`src/rtl/tempest_input_pkg.sv`:
```
// Shared constants, pending-accumulator type and clamp helper for the spinner input stage.
package tempest_input_pkg;

    localparam int TBC_W        = 4;
    localparam int STEP_DIV_DEF = 1500;
    localparam int JOY_DIV_DEF  = 6000;
    localparam int PEND_W_DEF   = 8;
    localparam int PEND_MAX_DEF = 127;

    typedef logic signed [PEND_W_DEF-1:0] pend_t;

    // Symmetric saturation so a long spin in one direction never wraps the backlog.
    function automatic int clamp_pend(input int v, input int lim);
        if (v > lim)
            return lim;
        else if (v < -lim)
            return -lim;
        return v;
    endfunction

endpackage

```
`src/rtl/tempest_tick_div.sv`:
```
// Modulo-N counter with synchronous clear; tick pulses when the count equals TICK_AT while enabled.
module tempest_tick_div #(
    parameter int N       = 4,
    parameter int TICK_AT = N - 1,
    localparam int W      = (N > 1) ? $clog2(N) : 1
) (
    input  logic clk,
    input  logic rst,
    input  logic clr,
    input  logic en,
    output logic tick
);

    logic [W-1:0] cnt;

    assign tick = en && (cnt == W'(TICK_AT));

    always_ff @(posedge clk) begin
        if (rst || clr)
            cnt <= '0;
        else if (en)
            cnt <= (cnt == W'(N - 1)) ? '0 : cnt + W'(1);
    end

endmodule

```
`src/rtl/tempest_spinner.sv`:
```
// Spinner position counter feeding the POKEY pot inputs: host deltas, joystick and (with
// SPIN_QUAD_EN defined) a raw quadrature encoder accumulate into a backlog drained one step per tick.
module tempest_spinner
    import tempest_input_pkg::*;
#(
    parameter int STEP_DIV = STEP_DIV_DEF,
    parameter int JOY_DIV  = JOY_DIV_DEF,
    parameter int PEND_W   = PEND_W_DEF,
    parameter int PEND_MAX = PEND_MAX_DEF
) (
    input  logic             CLK,
    input  logic             RESET,
    input  logic [7:0]       SPIN_DELTA,
    input  logic             SPIN_TOGGLE,
    input  logic             JOY_LEFT,
    input  logic             JOY_RIGHT,
`ifdef SPIN_QUAD_EN
    input  logic             QUAD_A,
    input  logic             QUAD_B,
`endif
    output logic [TBC_W-1:0] TBC,
    output logic             SPIN_DIR,
    output logic             SPIN_BUSY
);

    localparam int SW = PEND_W + 2;

    logic                     toggle_q;
    logic signed [PEND_W-1:0] pending;
    logic signed [PEND_W-1:0] pending_next;
    logic signed [7:0]        delta_add;
    logic signed [1:0]        joy_add;
    logic signed [1:0]        quad_add;
    logic signed [1:0]        consume;
    logic signed [SW-1:0]     sum;
    int                       clamped;
    logic                     tick;
    logic                     joy_one;
    logic                     joy_tick;

    tempest_tick_div #(.N(STEP_DIV)) u_step_div (
        .clk  (CLK),
        .rst  (RESET),
        .clr  (1'b0),
        .en   (1'b1),
        .tick (tick)
    );

    // Joystick steps fire on count 0 so the first held cycle already moves the spinner.
    assign joy_one = JOY_LEFT ^ JOY_RIGHT;

    tempest_tick_div #(.N(JOY_DIV), .TICK_AT(0)) u_joy_div (
        .clk  (CLK),
        .rst  (RESET),
        .clr  (~joy_one),
        .en   (joy_one),
        .tick (joy_tick)
    );

`ifdef SPIN_QUAD_EN
    logic [1:0] a_sync;
    logic [1:0] b_sync;
    logic       a_prev;

    always_ff @(posedge CLK) begin
        if (RESET) begin
            a_sync <= '0;
            b_sync <= '0;
            a_prev <= 1'b0;
        end else begin
            a_sync <= {a_sync[0], QUAD_A};
            b_sync <= {b_sync[0], QUAD_B};
            a_prev <= a_sync[1];
        end
    end

    always_comb begin
        quad_add = '0;
        if (a_sync[1] && !a_prev)
            quad_add = b_sync[1] ? -2'sd1 : 2'sd1;
    end
`else
    assign quad_add = '0;
`endif

    always_comb begin
        delta_add = '0;
        if (SPIN_TOGGLE != toggle_q)
            delta_add = SPIN_DELTA;

        joy_add = '0;
        if (joy_tick)
            joy_add = JOY_RIGHT ? 2'sd1 : -2'sd1;

        consume = '0;
        if (tick && pending != '0)
            consume = pending[PEND_W-1] ? -2'sd1 : 2'sd1;

        // Wide enough that the worst-case sum cannot overflow before clamping.
        sum = SW'(pending) + SW'(delta_add) + SW'(joy_add) + SW'(quad_add) - SW'(consume);
        clamped      = clamp_pend(int'(sum), PEND_MAX);
        pending_next = clamped[PEND_W-1:0];
    end

    always_ff @(posedge CLK) begin
        toggle_q <= SPIN_TOGGLE;
        if (RESET) begin
            TBC       <= '0;
            SPIN_DIR  <= 1'b0;
            SPIN_BUSY <= 1'b0;
            pending   <= '0;
        end else begin
            pending   <= pending_next;
            SPIN_BUSY <= (pending_next != '0);
            if (consume == 2'sd1) begin
                TBC      <= TBC + TBC_W'(1);
                SPIN_DIR <= 1'b1;
            end else if (consume == -2'sd1) begin
                TBC      <= TBC - TBC_W'(1);
                SPIN_DIR <= 1'b0;
            end
        end
    end

endmodule

```
`config.mk`:
```
export PLATFORM = asap7
export DESIGN_NAME = tempest_spinner
export DESIGN_NICKNAME = d
export VERILOG_FILES = /design/src/rtl/tempest_input_pkg.sv /design/src/rtl/tempest_tick_div.sv /design/src/rtl/tempest_spinner.sv
export SDC_FILE = /design/constraint.sdc
export NUM_CORES = 1
export LEC_CHECK = 0
export BUFFER_PORTS_ARGS = -buffer_cell BUFx2_ASAP7_75t_R
export CAP_MARGIN = 15
export CORE_MARGIN = 1.2
export CORE_UTILIZATION = 35
export CORNER = TC
export CTS_CLUSTER_DIAMETER = 10
export DETAILED_ROUTE_END_ITERATION = 10
export GPL_TIMING_DRIVEN = 0
export PLACE_DENSITY = 0.62
export SLEW_MARGIN = 10
export SYNTH_ARGS = -nofsm -noshare
export SYNTH_HDL_FRONTEND = slang
export SYNTH_HIERARCHICAL = 1
export SYNTH_MINIMUM_KEEP_SIZE = 0
export SYNTH_SLANG_ARGS = --single-unit
```
`constraint.sdc`:
```
# times in ps, capacitances in fF
create_clock -name CLK -period 640 [get_ports CLK]
set_input_delay 64 -clock CLK [delete_from_list [all_inputs] [get_ports CLK]]
set_output_delay 64 -clock CLK [all_outputs]
set_load 1 [all_outputs]
```
### Word-level counts from Yosys, hierarchy flattened

Cells that the tools add are included.

* input bits: 13
* output and inout bits: 6
* register bits: 39

* equal/unequal tests: 5
* magnitude comparators: 2
* add/subtract/negate cells: 7
* bitwise operators: 2
* reduce and logical (&&, ||, !) cells: 8
* muxes and demuxes: 15

Operator list (number)
* $mux 8: 4
* $reduce_bool 8->1: 2
* $add 13x1->13 const B: 1
* $eq 13x13->1 const B: 1
* $logic_not 13->1: 1
* $mux 13: 1
* $add 11x1->11 const B: 1
* $eq 11x11->1 const B: 1
* $add 9x2->10: 1
* $gt 10x8->1 const B: 1
* $lt 10x8->1 const B: 1
* $sub 10x2->10: 1
* $add 8x8->9: 1
* $mux 2: 4
* $mux 4: 2
* $add 4x1->4 const B: 1
* $mux 1: 4
* $sub 4x1->4 const B: 1
* $eq 2x1->1 const B: 1
* $eq 2x2->1 const B: 1
* $logic_and 1x1->1: 2
* $reduce_bool 2->1: 1
* $reduce_or 2->1: 1
* $logic_or 1x1->1: 1
* 3 further kinds: 3

### Logic depth before layout (Yosys ltp)

Gate-level depths: netlist of the first run.

* word-level depth: 10
* depth in mapped cells: 18
* gate-level depth less buffers: 17

### By module

Netlist of the first run, hierarchy kept.

Modules (own cells, without submodules)
* tempest_spinner: sequential area each 4.374 µm², area each 25.952 µm², times used 1, cells each 202
* tempest_tick_div at u_joy_div: sequential area each 3.791 µm², area each 10.454 µm², times used 1, cells each 78
* tempest_tick_div at u_step_div: sequential area each 3.208 µm², area each 7.625 µm², times used 1, cells each 57

### Worst setup path after synthesis of the first run

OpenSTA, ideal clock, no wires.

* path kind: register to register
* start point: register u_step_div.cnt[6]
* end point: register pending[1]
* setup slack: -9.2 ps
* data arrival time: 642.7 ps
* cell stages (with the launch flop): 18
* cells stage by stage: DFFHQNx1 > OR3x1 > OR5x1 > OR2x2 > INVx1 > INVx1 > AO21x1 > BUFx2 > AO21x1 > FAx1 > OR2x2 > FAx1 > MAJx2 > AO221x1 > AND2x2 > XNOR2x2 > AND3x1 > AO221x2

* word-level cells in the longest chain between the ends: 8
* elaborated cells between the ends (all ways): 10

Ends and longest elaborated chain
* start: declaration: RTL line tempest_tick_div.sv:14 `logic [W-1:0] cnt;`
* start signal: assignment: RTL line tempest_tick_div.sv:22 `cnt <= (cnt == W'(N - 1)) ? '0 : cnt + W'(1);`
* $eq 11x11->1 (*): RTL line tempest_tick_div.sv:16 `assign tick = en && (cnt == W'(TICK_AT));`
* via tick: RTL line tempest_spinner.sv:37 `logic tick;`
* $logic_and 1x1->1 (*): RTL line tempest_spinner.sv:96 `if (tick && pending != '0)`
* $mux 2 (*): RTL line tempest_spinner.sv:96
* $sub 10x2->10 (*): RTL line tempest_spinner.sv:100 `sum = SW'(pending) + SW'(delta_add) + SW'(joy_add) + SW'(quad_add) - SW'(consume);`
* $lt 10x8->1: RTL line tempest_input_pkg.sv:16 `else if (v < -lim)`
* $mux 1: RTL line tempest_input_pkg.sv:16
* $mux 1: RTL line tempest_input_pkg.sv:14 `if (v > lim)`
* $mux 8 (*): RTL line tempest_input_pkg.sv:18 `return v;`
* end signal: assignment: RTL line tempest_spinner.sv:113 `pending <= pending_next;`
* end: declaration: RTL line tempest_spinner.sv:29 `logic signed [PEND_W-1:0] pending;`

The timed path passes the listed nets; every way through them passes the cells marked *.
A chain may end at the register's enable or synchronous reset.

### Worst setup path after layout of the first run

* start point: register u_step_div.cnt[8]
* end point: register pending[4]

Same word-level chain as after synthesis.

==> impl_metrics.ini, run 1 <==
[logic_synthesis]
synthArstFlopShare_pct = 0
netlist_area_um2 = 44.0
synth_top_area_share_pct = 25.8
yosysWarningCount = 34
ys.flop_type = DFFHQNx1
avgSynthCellArea_um2 = 0.131
yosysTopAreaCell = DFFHQNx1
synth_area_leaders = DFFHQNx1 (26%), XNOR2x2 (9.1%), FAx1 (5.1%)
synthCells = 337
synth-seq-cells = 39
synth.distinct_cells = 43
synth_seq_area_share_pct = 25.8

[finish]
area_delta_synth_final_pct = 14.9
n_fill_cell = 594
fin_area_um2 = 50.6
multi_input_area_um2 = 30.1
layout-drive-gt1-share_pct = 45.5
n_antenna_cell = 0
seqCellArea_um2 = 11.4
fin_nets = 403

[sta]
fin_crit_sh_pct = 97.2
worst_pin_slew_ps = 113
fmax_ghz = 1.61
finClkSkew_ps = 3.69
setup_tns_ps = 0
report.final.slew_viol_count = 0
period_minus_slack_ps = 622
hold_viol_final = 0
rsz0062_at_grt = false
setup_violations = 0
maxSlewHeadroom_pct = 64.7

[pwr]
combPwrFrac_pct = 73.4
clkPwrFrac_pct = 9.9
power_density_nw_per_um2 = 11400
p_int_uw = 345
switching_share_pct = 40.2
power_switching_uw = 232
max-vdd-ir-drop_uv = 5540
power.leakage_uw = 0.0441
seq_power_share_pct = 16.7

[clock_network]
numCtsBuffers = 5
cts_tree = done
h-tree-depth = 2
cts.clk_slew.worst_paths_ps = 26
clkLatencyLatePin_ps = 57
clock_sinks = 39
cts-root-buf = BUFx4
postCtsHoldBufs = 0
clock_path_buffers = 2

[critical_path]
worstPathArrival_ps = 679
critPathMostFrequentCell = XNOR2x2
r2r_slack_ps = 18
endpoint_kind = register
crit_type = register to register
cp.required_ps = 697
critPathMaxFanout = 6
crit_chain = OR3x1 -> OR5x1 -> OR2x2 -> INVx2 -> AND2x4 -> XNOR2x2 -> XNOR2x2 -> FAx1 -> OR2x2 -> FAx1 -> MAJx2 -> AO221x1 -> AND2x4 -> XNOR2x2 -> AND3x2 -> AO221x2
cp-start-kind = register
ff2ff_path_depth = 16
cp_slowest_cell = FAx1
rr_endpoint = pending[4]
r2r-start = u_step_div/cnt[8]
crit_path_max_incr_delay_ps = 67

[worst_hold_path]
whs_endpoint = toggle_q
hp-class = input pin to register
hold_depth = 1
hp-start = SPIN_TOGGLE

[floorplan]
die_h_um = 13.6
start_util_pct = 36.7
num_rows = 40
die_w_um = 13.6
dieArea_um2 = 185
ioPinCount = 19
core_area_um2 = 120

[detailed_routing]
wl_m4_um = 38
dr.pass1.iters = 3
drt_iter0_drc = 91
viasPerCell = 6.56
post_drt_wl_per_cell_um = 1.64
routed.top_layer = M5
num_vias = 3017
drc = 0
drt.antenna.violating_nets = 0
wl_m3_um = 374
routed_wl_um = 755
wl_m2_um = 325

[global_route]
grt_pass1_vias = 2880
grt-ovfl-total = 0
grt_usage_pct = 5.16
grt_pass1_wl_mm = 1.27
grt_max_degree = 14

[placement]
place_hpwl_um = 569
placed_area_um2 = 47.9
gp_congestion = 0.557
io_buffers = 18

[run_status]
outcome = finished clean

[job]
max-cap-violations = 0
cell usage after synthesis (9+ instances only):
cell type   n
AND2x2     22
AND3x1     15
AND3x2     10
DFFHQNx1   39
FAx1       11
INVx1      31
NAND2x1    14
NOR2x1     13
OAI21x1    19
OR2x2       9
OR3x1      23
OR4x1       9
XNOR2x2    25
placed cells by master, fill, tap and decap left out, types with 2 or more instances in the layout:
cell	instances
AOI21x1	3
INVx1	30
OR5x1	4
NOR3x1	2
OA31x2	4
INVx2	3
BUFx2	23
BUFx6f	4
DFFHQNx1	39
AND2x2	20
AO211x2	3
OA211x2	6
MAJx2	8
XNOR2x1	2
OR4x1	9
FAx1	11
NOR2x1	12
OA21x2	8
INVx3	2
BUFx3	18
BUFx4	5
AND5x1	2
AND3x4	3
AO22x1	2
BUFx4f	2
AO221x2	4
OR3x1	23
NAND2x1	14
AND3x1	14
XOR2x2	8
OR2x2	9
TIEHIx1	2
AND3x2	11
AO221x1	3
AO21x1	8
OAI21x1	19
AND4x1	4
AND2x4	2
XNOR2x2	25
sequential cells by signal (all words and copies together), names as in the netlist:
signal / count
u_joy_div/cnt: 13
u_step_div/cnt: 11
pending: 8
TBC: 4
SPIN_BUSY: 1
SPIN_DIR: 1
toggle_q: 1
critical path, delay by kind of cell (launching register included):
kind	cells	cell delay, ps
AO/OA/AOI/OAI	2	71
XOR/XNOR	3	108
adder cells (fa/ha/maj)	3	130
buffers and inverters	1	14
flip-flops	1	65
AND/OR/NAND/NOR	7	230
how the worst max path moves through the flow:
stage                            startpoint    endpoint  slack, ps
after floorplan           u_step_div/cnt[6]  pending[1]          5
after global placement    u_step_div/cnt[6]  pending[5]        -33
after detailed placement  u_step_div/cnt[6]  pending[4]        -39
after CTS                 u_step_div/cnt[8]  pending[4]          3
after global routing      u_step_div/cnt[8]  pending[4]        0.1
final                     u_step_div/cnt[8]  pending[4]         18
timing repair:
item	in CTS	in global routing
setup buffers	8	7
setup endpoints to repair	8	7
gates cloned	0	1
resized for setup	0	4
pin swaps	4	8
metrics by stage:
stage	utilization [%]	cells	power, uW	setup slack [ps]	hold WS, ps
final	42.1	460	577	17.9	9.49
after global routing	42.1	460	599	0.111	6.33
after floorplan	-	338	458	5.28	53.4
after CTS	41.3	452	560	2.50	8.68
after global placement	39.8	436	491	-33.1	68.4
after detailed placement	39.8	436	493	-39.2	68.4
layout make-up:
type                    instances  share of cell area [%]
multi-input cells             250                    59.5
flip-flops and latches         39                    22.5
repair buffers                 33                    5.19
well taps                      80                    4.61
inverters                      33                    2.94
plain buffers                  14                    2.85
clock buffers                   6                    1.87
clock inverters                 2                   0.288
tie cells                       3                   0.259
power groups by stage:
stage,combinational [uW],sequential (uW),clock [uW]
2_1_floorplan,360,98.3,0
3_3_place_gp,391,99.5,0
3_5_place_dp,393,99.6,0
4_1_cts,405,96.3,58.6
5_1_grt,442,97.0,60.7
6_report,424,96.2,57.4
routing by layer:
| metal | GRT usage (%) | vias to the layer above |
|---|---|---|
| M1 | - | 1222 |
| M2 | 12.2 | 1675 |
| M3 | 10.6 | 102 |
| M4 | 1.11 | 18 |
| M5 | 1.17 | 0 |
| M6 | 0 | 0 |
| M7 | 0 | - |
logic make-up (layout without fill, tap and decap cells):
| family | Yosys count | after routing | share of synthesized area (%) |
|---|---|---|---|
| AND/OR/NAND/NOR | 133 | 133 | 29.1 |
| AO/OA/AOI/OAI | 63 | 63 | 18.5 |
| buffers and inverters | 47 | 88 | 6.46 |
| flip-flops | 39 | 39 | 25.8 |
| XOR/XNOR | 34 | 35 | 12.4 |
| adder cells (fa/ha/maj) | 19 | 19 | 7.48 |
| other | 2 | 3 | 0.199 |
No activity file was read; power rests on OpenSTA's default activity.
==> run 2: changes to the inputs <==
--- a/config.mk
+++ b/config.mk
@@ -7,13 +7,13 @@
 export LEC_CHECK = 0
 export BUFFER_PORTS_ARGS = -buffer_cell BUFx2_ASAP7_75t_R
 export CAP_MARGIN = 15
-export CORE_MARGIN = 1.2
 export CORE_UTILIZATION = 35
 export CORNER = TC
 export CTS_CLUSTER_DIAMETER = 10
 export DETAILED_ROUTE_END_ITERATION = 10
 export GPL_TIMING_DRIVEN = 0
 export PLACE_DENSITY = 0.62
+export REMOVE_ABC_BUFFERS = 1
 export SLEW_MARGIN = 10
 export SYNTH_ARGS = -nofsm -noshare
 export SYNTH_HDL_FRONTEND = slang
==> impl_metrics.ini, run 2 (same netlist as run 1, synthesis figures left out) <==
[worst_hold_path]
hp-class = input pin to register
hp-start = SPIN_TOGGLE
hold_depth = 1
whs_endpoint = toggle_q

[critical_path]
cp_slowest_cell = FAx1
critPathMaxFanout = 10
cp-start-kind = register
cp.required_ps = 692
r2r_slack_ps = 19
rr_endpoint = pending[5]
worstPathArrival_ps = 673
crit_path_max_incr_delay_ps = 64
crit_type = register to register
crit_chain = OR3x1 -> OR5x1 -> OR2x2 -> INVx2 -> AND2x4 -> XNOR2x2 -> XNOR2x2 -> FAx1 -> OR2x2 -> FAx1 -> MAJx2 -> AO221x1 -> AND2x2 -> XNOR2x2 -> AND3x2 -> AO221x2
r2r-start = u_step_div/cnt[7]
endpoint_kind = register
ff2ff_path_depth = 16
critPathMostFrequentCell = XNOR2x2

[finish]
final_cell_mix = DFFHQNx1 (38), INVx1 (30), XNOR2x2 (25)
area_delta_synth_final_pct = 11.3
largest-register = u_joy_div/cnt
largestRegisters = u_joy_div/cnt x13, u_step_div/cnt x11, pending x8
layout-drive-gt1-share_pct = 44.7
final_common_cell = DFFHQNx1
fin_util_pct = 39.6
largest_register_ffs = 13
n_antenna_cell = 0
fin_nets = 394

[sta]
fin_crit_sh_pct = 97.0
maxSlewHeadroom_pct = 56.5
fmax_ghz = 1.61
finClkSkew_ps = 2.96
hold_viol_final = 0
setup_violations = 0
report.final.slew_viol_count = 0
fin_hold_ws_ps = 12.4
worst_pin_slew_ps = 139
rsz0062_at_grt = false
period_minus_slack_ps = 621

[clock_network]
cts-root-buf = BUFx4
clock_path_buffers = 2
h-tree-depth = 2
clkLatencyLatePin_ps = 55
clock_sinks = 39
cts.clk_slew.worst_paths_ps = 22
cts_tree = done
postCtsHoldBufs = 0
numCtsBuffers = 5

[detailed_routing]
viasPerCell = 6.64
wl_m2_um = 316
drt_iter0_drc = 75
post_drt_wl_per_cell_um = 1.67
dr.pass1.iters = 2
wl_m3_um = 376
drc = 0
num_vias = 2994
routed_wl_um = 751
wl_m4_um = 49
drt.antenna.violating_nets = 0

[global_route]
grt_usage_pct = 5.29
grt_pass1_vias = 2836
grt_pass1_wl_mm = 1.25
grt-ovfl-total = 0
grt_max_degree = 13

[floorplan]
die_h_um = 13.2
start_util_pct = 35.6
core_area_um2 = 124
ioPinCount = 19
die_w_um = 13.2
num_rows = 41
dieArea_um2 = 175

[placement]
place_hpwl_um = 561
gp_congestion = 0.516
io_buffers = 18

[run_status]
outcome = finished clean

[pwr]
max-vdd-ir-drop_uv = 5890
power.leakage_uw = 0.0407
power_density_nw_per_um2 = 11400

[job]
max-cap-violations = 0
==> run 2: how the worst max path moves through the flow <==
stage	start	to	slack, ps	cells after the start
floorplan	u_joy_div/cnt[0]	pending[1]	-48	12
global placement	JOY_RIGHT	pending[4]	-109	13
detailed placement	JOY_RIGHT	pending[3]	-110	13
CTS	u_joy_div/cnt[0]	pending[3]	4	14
global route	u_step_div/cnt[6]	pending[1]	2	16
finish	u_step_div/cnt[7]	pending[5]	19	16
==> run 2: cell type report <==
type	instances	area, um^2
fillers	602	74.7
multi-input cells	249	29.9
flip-flops and latches	39	11.4
repair buffers	39	3.15
well taps	82	2.39
inverters	33	1.49
clock buffers	6	0.583
tie cells	3	0.131
==> run 2: critical path, delay by kind of cell, from the launching register on <==
family	cells	cell delay, ps
buffers and inverters	1	14
flip-flops	1	55
adder cells (fa/ha/maj)	3	129
AND/OR/NAND/NOR	7	236
AO/OA/AOI/OAI	2	66
XOR/XNOR	3	114
==> run 2: power by group <==
part | total [uW] | internal (uW) | switching (uW)
sequential | 97.3 | 89.4 | 7.84
clock | 37.9 | 15.8 | 22.1
combinational | 423 | 228 | 195
==> run 2: per-layer routing <==
| metal | track usage, % | share of wire, % | up-vias |
|---|---|---|---|
| M5 | 1.05 | 1.3 | 0 |
| M7 | 0 | 0 | - |
| M4 | 1.81 | 6.5 | 10 |
| M6 | 0 | 0 | 0 |
| M1 | - | - | 1202 |
| M2 | 12.1 | 42 | 1665 |
| M3 | 10.8 | 50 | 117 |
==> run 2: per-stage QoR <==
stage               TNS (ps)  cells  instance area [um^2]  power, uW  setup WS (ps)
global placement        -849    424                  46.4        483           -109
CTS                        0    442                  48.2        543           3.55
finish                     0    451                  49.0        558           19.0
detailed placement      -854    424                  46.4        487           -110
global route               0    451                  49.0        578           2.12
floorplan               -331    324                  42.7        453          -47.9
==> run 2: what timing repair did <==
action	CTS	global route
setup endpoints to repair	9	7
gates cloned	0	0
resized for setup	4	2
pin swaps	6	3
setup buffers	12	9
hold endpoints to repair	0	0
